File: config.mk
export PLATFORM = asap7
export DESIGN_NAME = count_seg_driver
export DESIGN_NICKNAME = d
export VERILOG_FILES = /design/src/rtl/count_seg_driver.sv
export SDC_FILE = /design/constraint.sdc
export NUM_CORES = 1
export LEC_CHECK = 0
export BUFFER_PORTS_ARGS = -buffer_cell BUFx2_ASAP7_75t_R
export CELL_PAD_IN_SITES_DETAIL_PLACEMENT = 1
export CELL_PAD_IN_SITES_GLOBAL_PLACEMENT = 1
export CORE_ASPECT_RATIO = 1.5
export CORE_MARGIN = 1
export CORE_UTILIZATION = 45
export CORNER = TC
export CTS_CLUSTER_SIZE = 25
export DETAILED_ROUTE_END_ITERATION = 8
export GPL_ROUTABILITY_DRIVEN = 1
export PLACE_DENSITY_LB_ADDON = 0.3
export SLEW_MARGIN = 40
export SYNTH_ARGS = -nofsm -noshare
export SYNTH_HDL_FRONTEND = slang
export SYNTH_SLANG_ARGS = --single-unit
export TNS_END_PERCENT = 10
File: constraint.sdc
# times in ps, capacitances in fF
create_clock -name clk -period 808 [get_ports clk]
set_clock_uncertainty 20 [all_clocks]
set_input_delay 40.4 -clock clk [delete_from_list [all_inputs] [get_ports clk]]
set_output_delay 40.4 -clock clk [all_outputs]
set_load 0.5 [all_outputs]
File: src/rtl/count_seg_driver.sv
// count_seg_driver
//   Display stage for a mod-11 (0..10) event counter. Registers the incoming
//   count, splits it into tens/ones digits, time-multiplexes both digits onto
//   a 2-digit common-anode 7-segment display, counts MAX_COUNT->0 wraps and
//   raises a sticky error flag on out-of-range input.
//
//   Optional feature macro: LEADING_ZERO_BLANK_EN
//     defined   : a zero tens digit is blanked (anode still driven)
//     undefined : a zero tens digit is shown as '0'
//
//   Pipeline:
//     count_in -> r_cnt_p1 (input register, wrap/err detection)
//              -> r_seg_p2 / r_an_p2 (display output register)
module count_seg_driver #(
  parameter int REFRESH_DIV = 50000,
  parameter int MAX_COUNT   = 10,
  parameter int WRAP_W      = 8
) (
  input  logic              clk,
  input  logic              rst,
  input  logic [3:0]        count_in,
  output logic [6:0]        seg,
  output logic [1:0]        an,
  output logic              wrap_pulse,
  output logic [WRAP_W-1:0] wrap_cnt,
  output logic              err
);

  localparam int              DIV_W    = (REFRESH_DIV > 1) ? $clog2(REFRESH_DIV) : 1;
  localparam logic [DIV_W-1:0] DIV_LAST = DIV_W'(REFRESH_DIV - 1);
  localparam logic [3:0]      MAX_Q    = 4'(MAX_COUNT);

  localparam logic [6:0] SEG_BLANK = 7'b1111111;
  localparam logic [6:0] SEG_ERR   = 7'b0000110;
  localparam logic [1:0] AN_OFF    = 2'b11;
  localparam logic [1:0] AN_ONES   = 2'b10;
  localparam logic [1:0] AN_TENS   = 2'b01;

  typedef enum logic {
    ONES = 1'b0,
    TENS = 1'b1
  } digit_t;

  // Active-low segment pattern {g,f,e,d,c,b,a} for a decimal digit.
  function automatic logic [6:0] font(input logic [3:0] d);
    logic [6:0] s;
    case (d)
      4'd0:    s = 7'b1000000;
      4'd1:    s = 7'b1111001;
      4'd2:    s = 7'b0100100;
      4'd3:    s = 7'b0110000;
      4'd4:    s = 7'b0011001;
      4'd5:    s = 7'b0010010;
      4'd6:    s = 7'b0000010;
      4'd7:    s = 7'b1111000;
      4'd8:    s = 7'b0000000;
      4'd9:    s = 7'b0010000;
      default: s = SEG_BLANK;
    endcase
    return s;
  endfunction

  // Stage p1 state
  logic [3:0]        r_cnt_p1;
  logic              r_wrap_pulse_p1;
  logic [WRAP_W-1:0] r_wrap_cnt_p1;
  logic              r_err_p1;

  // Refresh FSM state
  digit_t            r_digit;
  digit_t            w_digit_nxt;
  logic [DIV_W-1:0]  r_div;
  logic [DIV_W-1:0]  w_div_nxt;

  // Stage p2 state
  logic [6:0]        r_seg_p2;
  logic [1:0]        r_an_p2;

  // Combinational helpers
  logic              w_wrap_p0;
  logic              w_illegal_in_p0;
  logic              w_tens_p1;
  logic [3:0]        w_ones_p1;
  logic              w_illegal_p1;
  logic [6:0]        w_seg_nxt;
  logic [1:0]        w_an_nxt;

  // ---- stage p0 -> p1: input register, wrap and range detection ----
  // A wrap is only the legal top value followed by zero; an illegal value
  // can never be MAX_COUNT nor zero, so it never produces a pulse.
  assign w_wrap_p0       = (r_cnt_p1 == MAX_Q) && (count_in == 4'd0);
  assign w_illegal_in_p0 = (count_in > MAX_Q);

  // Capture the count every cycle and update wrap/error bookkeeping.
  always_ff @(posedge clk) begin
    if (!rst) begin
      r_cnt_p1        <= 4'd0;
      r_wrap_pulse_p1 <= 1'b0;
      r_wrap_cnt_p1   <= '0;
      r_err_p1        <= 1'b0;
    end else begin
      r_cnt_p1        <= count_in;
      r_wrap_pulse_p1 <= w_wrap_p0;
      if (w_wrap_p0) begin
        r_wrap_cnt_p1 <= r_wrap_cnt_p1 + 1'b1;
      end
      if (w_illegal_in_p0) begin
        r_err_p1 <= 1'b1;
      end
    end
  end

  // ---- refresh FSM: digit slot sequencing ----
  // Advance the slot divider and toggle the active digit at its terminal count.
  always_comb begin
    w_digit_nxt = r_digit;
    w_div_nxt   = r_div + 1'b1;
    if (r_div == DIV_LAST) begin
      w_div_nxt   = '0;
      w_digit_nxt = (r_digit == ONES) ? TENS : ONES;
    end
  end

  // Hold the active digit and slot divider.
  always_ff @(posedge clk) begin
    if (!rst) begin
      r_digit <= ONES;
      r_div   <= '0;
    end else begin
      r_digit <= w_digit_nxt;
      r_div   <= w_div_nxt;
    end
  end

  // ---- stage p1 -> p2: digit split and segment encoding ----
  // The segment pattern is chosen for the digit that will be active after
  // this edge so seg and an always switch together.
  assign w_tens_p1    = (r_cnt_p1 >= 4'd10);
  assign w_ones_p1    = r_cnt_p1 - (w_tens_p1 ? 4'd10 : 4'd0);
  assign w_illegal_p1 = (r_cnt_p1 > MAX_Q);

  // Select anode and segment pattern for the upcoming digit slot.
  always_comb begin
    w_seg_nxt = SEG_BLANK;
    w_an_nxt  = AN_ONES;
    if (w_digit_nxt == ONES) begin
      w_an_nxt  = AN_ONES;
      w_seg_nxt = w_illegal_p1 ? SEG_ERR : font(w_ones_p1);
    end else begin
      w_an_nxt = AN_TENS;
      if (w_illegal_p1) begin
        w_seg_nxt = SEG_ERR;
      end else begin
`ifdef LEADING_ZERO_BLANK_EN
        w_seg_nxt = w_tens_p1 ? font(4'd1) : SEG_BLANK;
`else
        w_seg_nxt = font({3'b000, w_tens_p1});
`endif
      end
    end
  end

  // Register the display drive; reset blanks the display.
  always_ff @(posedge clk) begin
    if (!rst) begin
      r_seg_p2 <= SEG_BLANK;
      r_an_p2  <= AN_OFF;
    end else begin
      r_seg_p2 <= w_seg_nxt;
      r_an_p2  <= w_an_nxt;
    end
  end

  assign seg        = r_seg_p2;
  assign an         = r_an_p2;
  assign wrap_pulse = r_wrap_pulse_p1;
  assign wrap_cnt   = r_wrap_cnt_p1;
  assign err        = r_err_p1;

endmodule
# Word level (Yosys, flattened, before mapping)
# Memory sizes are Yosys's and may differ from the RTL's.
# Cells that the tools add are included.
# totals
register_bits	40
latchBits	0
ram_bits	0
romBits	112
word_cells	30
mem_count	1
# mem_list
name	depth	width	read_ports	rd_ports_with_merged_regs	wr	line	text
(no name shown)	16	7	1	0	0	47	case (d)
# classes
add_sub_neg	3
n_mul	0
n_div	0
order_cmp	3
n_eq_ne	2
shifts	0
mux	8
bitwise	2
reduce_logical	3
# ops
op	n
7-bit two-way mux	3
16-bit by 1-bit adder with 16-bit output (second input constant)	1
16-bit == test (second input constant)	1
7-bit one-hot mux with 2 select lines	1
8-bit by 1-bit adder with 8-bit output (second input constant)	1
4-bit > comparator (second input constant)	2
4-bit == test (second input constant)	1
4-bit >= comparator (second input constant)	1
4-bit zero test	1
4-bit two-way mux	1
4-bit subtractor	1
1-bit two-way mux	2
2-bit two-way mux	1
1-bit NOT	2
2-bit OR reduction	1
1-bit logical AND	1

# Longest topological paths before layout
# Gate-level depths: netlist (run 1).
# An unclocked memory read counts as a cell.
# depth
word_depth	6
depth_mapped	7

# Least setup slack after synthesis (run 1)
# No wires, ideal clock.
# synth_timing
path_kind	register to register
start	register r_div[1]
end	register r_div[13]
setup_time_ps	20.1
arrival_ps	277.4
slack_ps	490.5
stages_incl_launch_ff	7
path_buffers	1
synth_period_minus_slack_ps	317.5
path_cell_list	DFFHQNx1 -> OR5x1 -> OR5x1 -> BUFx3 -> OR3x1 -> NAND2x1 -> OA211x2
# synth_via
elab_chain_len	2
word_cells_on_any_way	3
# synth_rtl
element	line	text
start, declared	72	logic [DIV_W-1:0] r_div;
start signal, assigned	131	r_div <= w_div_nxt;
parallel branches: the longest is 2 deep, another holds 16-bit by 1-bit adder with 16-bit output	--	
# Parallel ways; which one is timed is not known.
# A chain may end at the register's enable or synchronous reset.

# Worst setup path after layout (run 1)
# layout_timing
start	register r_div[0]
end	register r_div[13]
# Same word-level chain as after synthesis.

==> qor.yml, run 1 <==
run_status:
  status: "completed"
detailed_routing:
  drc: 0
  dr.pass1.iters: 2
  wl_m2_um: 157
  drt_wl_total_um: 431
  drt_iter0_markers: 19
  wl_per_cell_um: 1.40
  dr_wl_m4_um: 35
  drtAntennaViolNets: 0
  wl_m3_um: 228
  vias: 1697
  vias_per_cell: 5.53
sta:
  timing.hold.ws_ps: 6.36
  min_period_ps: 335
  slew_violations: 0
  fin_ws_ps: 473
  fmax_ghz: 2.99
  tightest_slew_ps: 79.6
  setup_tns_ps: 0
  hold_viol: 0
  slew_headroom_pct: 75.1
  setup_viol: 0
  rsz0062_at_grt: "no"
  fin_crit_sh_pct: 41.5
setup_path:
  critPathMaxFanout: 7
  cp.required_ps: 828
  cp.arrival_ps: 355
  worstSetupEndpointType: "flop"
  path_class: "reg -> reg"
  critPathLaunchType: "flop"
power_and_ir_drop:
  max-vdd-ir-drop_v: 0.000729
  finalPower_uw: 101
  leakage_uw: 0.0255
  intPower_uw: 77.7
  combPwrFrac_pct: 8.8
  net-switching-power_uw: 22.9
  switching_share_pct: 22.8
  powerDensity_nw_per_um2: 3280
  p_seq_share_pct: 61.1
  clock_power_share_pct: 30.1
placed_design:
  placed_area_sq_um: 29.5
  dpl.hpwl_um: 326
  dp_slack_ps: 476
  portBuffers: 24
  gp_congestion: 0.512
die:
  fp.dieArea_sq_um: 94.3
  die_x_um: 8.27
  rows: 34
  core_sq_um: 57.0
  ios: 25
  die_h_um: 11.4
  initial_core_util_pct: 46.5
cells_and_area:
  area_delta_synth_final_pct: 15.7
  layout-drive-gt1-share_pct: 28.0
  nets: 245
  design_area_sq_um: 30.7
  antenna_cells: 0
synthesis:
  ys_ff_latch: 40
  synth_cell_types: 29
  synth.area.top_cells: "DFFHQNx1, AND3x1, INVx1, NAND2x1, AO21x1"
  yosysMostFrequentCell: "DFFHQNx1"
  synth_nets: 215
  synth.largest_area_cell: "DFFHQNx1"
  async_flop_share_pct: 0
  synth_top_area_share_pct: 44.0
  synth-main-ff-cell: "DFFHQNx1"
  synth.cell_area_sq_um: 26.5
  yosys-top-cells-count: "DFFHQNx1, INVx1, AND3x1"
  yosysSeqAreaShare_pct: 44.0
  syn_avg_cell_area_sq_um: 0.127
  synth_warnings: 1
  synth_cells: 209
clocking:
  cts_tree: "done"
  root_buffer: "BUFx2"
  postCtsSetupBuffers: 0
  cts_buffer_depth: 2
  cts-htree-levels: 2
  clkTransAtPathRegs_ps: 35
  clock_latency_ps: 52
  numCtsBuffers: 5
  cts.sinks: 40
flow_run:
  max-cap-violations: 0
grt:
  grt_pass1_wl_um: 726
  grt_pass1_vias: 1724
  overflow: 0
  grt_max_degree: 22
  grt.total_usage_pct: 5.72
min_path:
  min_path_type: "in -> reg"
==> power by group through the flow <==
stage	clock network (uW)	logic, uW	registers, uW
final	30.3	8.87	61.5
after global routing	32.5	9.37	61.6
after CTS	30.8	8.58	61.5
after detailed placement	0	8.24	64.1
after global placement	0	8.18	64.0
after floorplan	0	7.52	63.1
==> cells in the final DEF, fill, tap and decap left out, types with 3 or more instances in the layout <==
master	count
OR4x1	11
DFFHQNx1	40
AND3x1	23
OR2x2	4
AND2x2	14
XNOR2x2	3
OAI21x1	6
NAND2x1	16
NOR2x1	4
INVx1	34
BUFx2	38
OR3x1	12
AO21x1	15
==> state kept, by name (all words and copies together), names as in the netlist <==
name,cells
r_cnt_p1,4
wrap_pulse,1
seg,7
r_div,16
r_digit,1
an,2
wrap_cnt,8
err,1
==> metal layers <==
layer,GRT usage (%),share of wire [%]
M4,2.79,8.1
M7,0,0
M3,12.3,53
M6,0,0
M5,1.59,1.9
M2,11.1,36
==> stage by stage <==
stage | utilization [%] | instances
floorplan | - | 209
global placement | 51.7 | 292
CTS | 53.3 | 303
finish | 53.8 | 307
global route | 53.8 | 307
detailed placement | 51.7 | 292
==> cell type report <==
class / count / area (sq um)
tap: 68 / 1.98
sequential: 40 / 11.7
multi-input combinational: 126 / 12.6
inverter: 34 / 1.49
clock buffer: 7 / 0.642
fill: 410 / 26.3
timing repair buffer: 32 / 2.33
==> worst paths after layout <==
path / start / end / slack [ps] / cells after the start
min: rst / wrap_cnt[6] / 6 / 3
max reg2reg: r_div[0] / r_div[13] / 473 / 5
max: r_div[0] / r_div[13] / 473 / 5
min reg2reg: wrap_cnt[6] / wrap_cnt[6] / 48 / 1
==> kinds of logic (layout without fill, tap and decap cells) <==
group           Yosys count  after routing  share of synthesized area (%)
simple gates             91             91                           31.6
buf+inv                  43             73                           8.58
flops                    40             40                           44.0
compound gates           28             28                           11.7
xor+xnor                  6              6                           3.68
fa+ha+maj                 1              1                          0.495
==> critical path: stages, from the launching register on <==
cell and delay, ps:
DFFHQNx1 81, OR5x1 66, OR5x1 73, OR3x1 41
NAND2x1 12, OA211x2 28
==> repair_timing <==
action	4_1_cts	5_1_grt
endpoints found under the hold margin	4	4
hold buffers	4	4
resized for setup	0	0
Power figures use the tool's default switching activity.
==> run 2, diff against run 1 <==
Settings changed: ABC_AREA set to 1, CORE_UTILIZATION 45 to 42.
Clock period 808 ps to 305 ps, I/O delays scaled along.
==> qor.yml, run 2 <==
synthesis:
  ys_ff_latch: 40  # unchanged
  synth-main-ff-cell: "DFFHQNx1"
  synth_top_area_share_pct: 39.1  # -4.9 points
  yosysSeqAreaShare_pct: 39.1  # -4.9 points
  async_flop_share_pct: 0  # unchanged
  synth_cell_types: 30  # +3.4%
  synth.largest_area_cell: "DFFHQNx1"
  yosysMostFrequentCell: "DFFHQNx1"
  syn_avg_cell_area_sq_um: 0.129  # +1.4%
  synth_cells: 232  # +11%
  synth_warnings: 1  # unchanged
  synth.cell_area_sq_um: 29.9  # +13%
  yosys-top-cells-count: "DFFHQNx1, INVx1, NOR2x1"
  synth.area.top_cells: "DFFHQNx1, NOR2x1, AND2x2, INVx1, NAND2x1"
  synth_nets: 238  # +11%
clocking:
  clock_latency_ps: 54  # +2 ps
  cts.sinks: 40  # unchanged
  cts_buffer_depth: 2  # unchanged
  cts_tree: "done"
  postCtsSetupBuffers: 0  # unchanged
  root_buffer: "BUFx2"
  clkTransAtPathRegs_ps: 35  # about the same
  numCtsBuffers: 5  # unchanged
  cts-htree-levels: 2  # unchanged
power_and_ir_drop:
  net-switching-power_uw: 66.8  # +190%
  clock_power_share_pct: 29.0  # -1.1 points
  powerDensity_nw_per_um2: 7500  # +130%
  switching_share_pct: 24.9  # +2.1 points
  max-vdd-ir-drop_v: 0.00209  # +190%
  p_seq_share_pct: 59.7  # -1.4 points
  leakage_uw: 0.0312  # +22%
  intPower_uw: 202  # +160%
  combPwrFrac_pct: 11.3  # +2.5 points
sta:
  setup_viol: 0  # unchanged
  fin_ws_ps: 14.8  # -458 ps
  min_period_ps: 290  # -44.8 ps
  setup_tns_ps: 0  # unchanged
  tightest_slew_ps: 57.9  # -21.8 ps
  fin_crit_sh_pct: 95.2  # +54 points
  fmax_ghz: 3.45  # +15%
  slew_headroom_pct: 81.9  # +6.8 points
  rsz0062_at_grt: "no"
  slew_violations: 0  # unchanged
  hold_viol: 0  # unchanged
die:
  initial_core_util_pct: 43.6  # -2.9 points
  die_h_um: 12.3  # +8.1%
  ios: 25  # unchanged
  core_sq_um: 68.5  # +20%
  rows: 37  # +8.8%
  die_x_um: 8.88  # +7.5%
  fp.dieArea_sq_um: 110  # +16%
detailed_routing:
  wl_m3_um: 267  # +17%
  vias: 1835  # +8.1%
  drtAntennaViolNets: 0  # unchanged
  drc: 0  # unchanged
  vias_per_cell: 5.14  # -7.0%
  dr.pass1.iters: 4  # +2
  drt_wl_total_um: 477  # +11%
  drt_iter0_markers: 17  # -2
  wl_m2_um: 164  # +4.5%
  dr_wl_m4_um: 26  # -26%
  wl_per_cell_um: 1.34  # -4.8%
placed_design:
  dpl.hpwl_um: 368  # +13%
  gp_congestion: 0.511  # -0.33%
  place_inst: 334  # +14%
  portBuffers: 24  # unchanged
  dp_slack_ps: 19.1  # -457 ps
cells_and_area:
  antenna_cells: 0  # unchanged
  ff_latch_area_sq_um: 11.7  # unchanged
  layout_commonest_cell: "BUFx2"
  layout-drive-gt1-share_pct: 39.6  # +12 points
  instances_no_fill: 357  # +16%
  largest_reg_flops: 16  # unchanged
  layout_common_cells: "BUFx2, DFFHQNx1, INVx1"
  nets: 288  # +18%
  n_fill_cell: 478  # +17%
  multi_input_area_sq_um: 15.9  # +26%
  largest_register: "r_div"
  area_delta_synth_final_pct: 20.0
min_path:
  hold_depth: 5  # +2
  min_path_type: "in -> reg"
  min_from: "count_in[3]"
  hold-path-endpoint: "err"
grt:
  overflow: 0  # unchanged
  grt.total_usage_pct: 6.01  # +0.30 points
  grt_pass1_vias: 1967  # +14%
  grt_max_degree: 14  # -36%
  grt_pass1_wl_um: 837  # +15%
setup_path:
  ff2ff_path_depth: 8  # +3
  path_class: "reg -> reg"
  cp.required_ps: 328  # -500 ps
  cp.arrival_ps: 314  # -41 ps
  critPathLaunchType: "flop"
  rrSetupSlack_ps: 15  # -458 ps
  rr_endpoint: "r_div[8]"
  r2r-start: "r_div[0]"
  cp-startpoint: "r_div[0]"
  critPathMaxFanout: 9  # +2
  worstSetupEndpointType: "flop"
run_status:
  status: "completed"
flow_run:
  max-cap-violations: 0  # unchanged
## run 2: cell types whose count changed after synthesis, moves of 4 or more
cell,change
NOR2x1,+16
AND3x1,-13
OA21x2,+11
AOI21x1,+10
AO21x1,-9
OR3x1,-7
OR4x1,-7
NAND3x1,+6
AND2x2,+5
NAND2x2,+5
NOR2x2,+5
OAI21x1,+4
OR2x2,-4
## run 2: cell type report
type | instances | area share [%]
sequential | 40 | 32.6
multi-input combinational | 146 | 44.3
tap | 74 | 6.02
timing repair buffer | 46 | 9.65
clock buffer | 8 | 1.75
inverter | 43 | 5.70
## run 2: power by group through the flow
stage               clock network [uW]  logic, uW  registers, uW
finish                            77.9       30.3            160
global route                      84.5       32.2            161
CTS                               80.2       30.7            160
detailed placement                   0       27.4            167
global placement                     0       27.2            167
floorplan                            0       20.6            167
## run 2: cell families (layout without fill, tap and decap cells)
| logic type | Yosys count | in the layout | share of synthesized area [%] |
|---|---|---|---|
| buffers and inverters | 46 | 97 | 7.76 |
| DFF | 40 | 40 | 39.1 |
| AOI/OAI and AO/OA | 42 | 42 | 15.3 |
| and+or+nand+nor | 97 | 97 | 34.1 |
| xor gates and xnor gates | 7 | 7 | 3.81 |
## run 2: repair_timing
action                    CTS  global route
hold buffers               15             0
hold endpoints to repair   16             0
gates resized for setup     0             0
## run 2: worst max-delay path, cell delays in order, from the launching register on
cell      delay (ps)
DFFHQNx1          73
NOR2x2            26
NAND3x2           32
NOR2x2            22
NAND2x2           25
NAND2x2           20
INVx4             17
OA21x2            24
AND2x4            18
## run 2: how the worst max path moves through the flow
stage / end / slack [ps] / cells past startpoint
after floorplan: r_div[8] / 27 / 8
after global placement: r_div[8] / 23 / 8
after detailed placement: seg[3] / 19 / 7
after CTS: r_div[8] / 15 / 8
after global routing: r_div[8] / 3 / 8
final: r_div[8] / 15 / 8
## run 2: stage by stage
stage          total power (uW)  utilization [%]  hold slack [ps]  cell area [sq um]
2_1_floorplan               188                -             2.31               29.9
3_3_place_gp                194             49.8             22.0               34.1
3_5_place_dp                195             49.8             22.4               34.1
4_1_cts                     271             52.3             5.54               35.8
5_1_grt                     277             52.3             5.66               35.8
6_report                    269             52.3             9.22               35.8
## run 2: metal layers
layer  track usage (%)  up-vias  share of wire (%)
M7                   0        -                  0
M6                   0        0                  0
M5                2.95        2                4.0
M4                2.13       19                5.5
M3                13.8       42                 56
M2                10.3      949                 34
M1                   -      823                  -
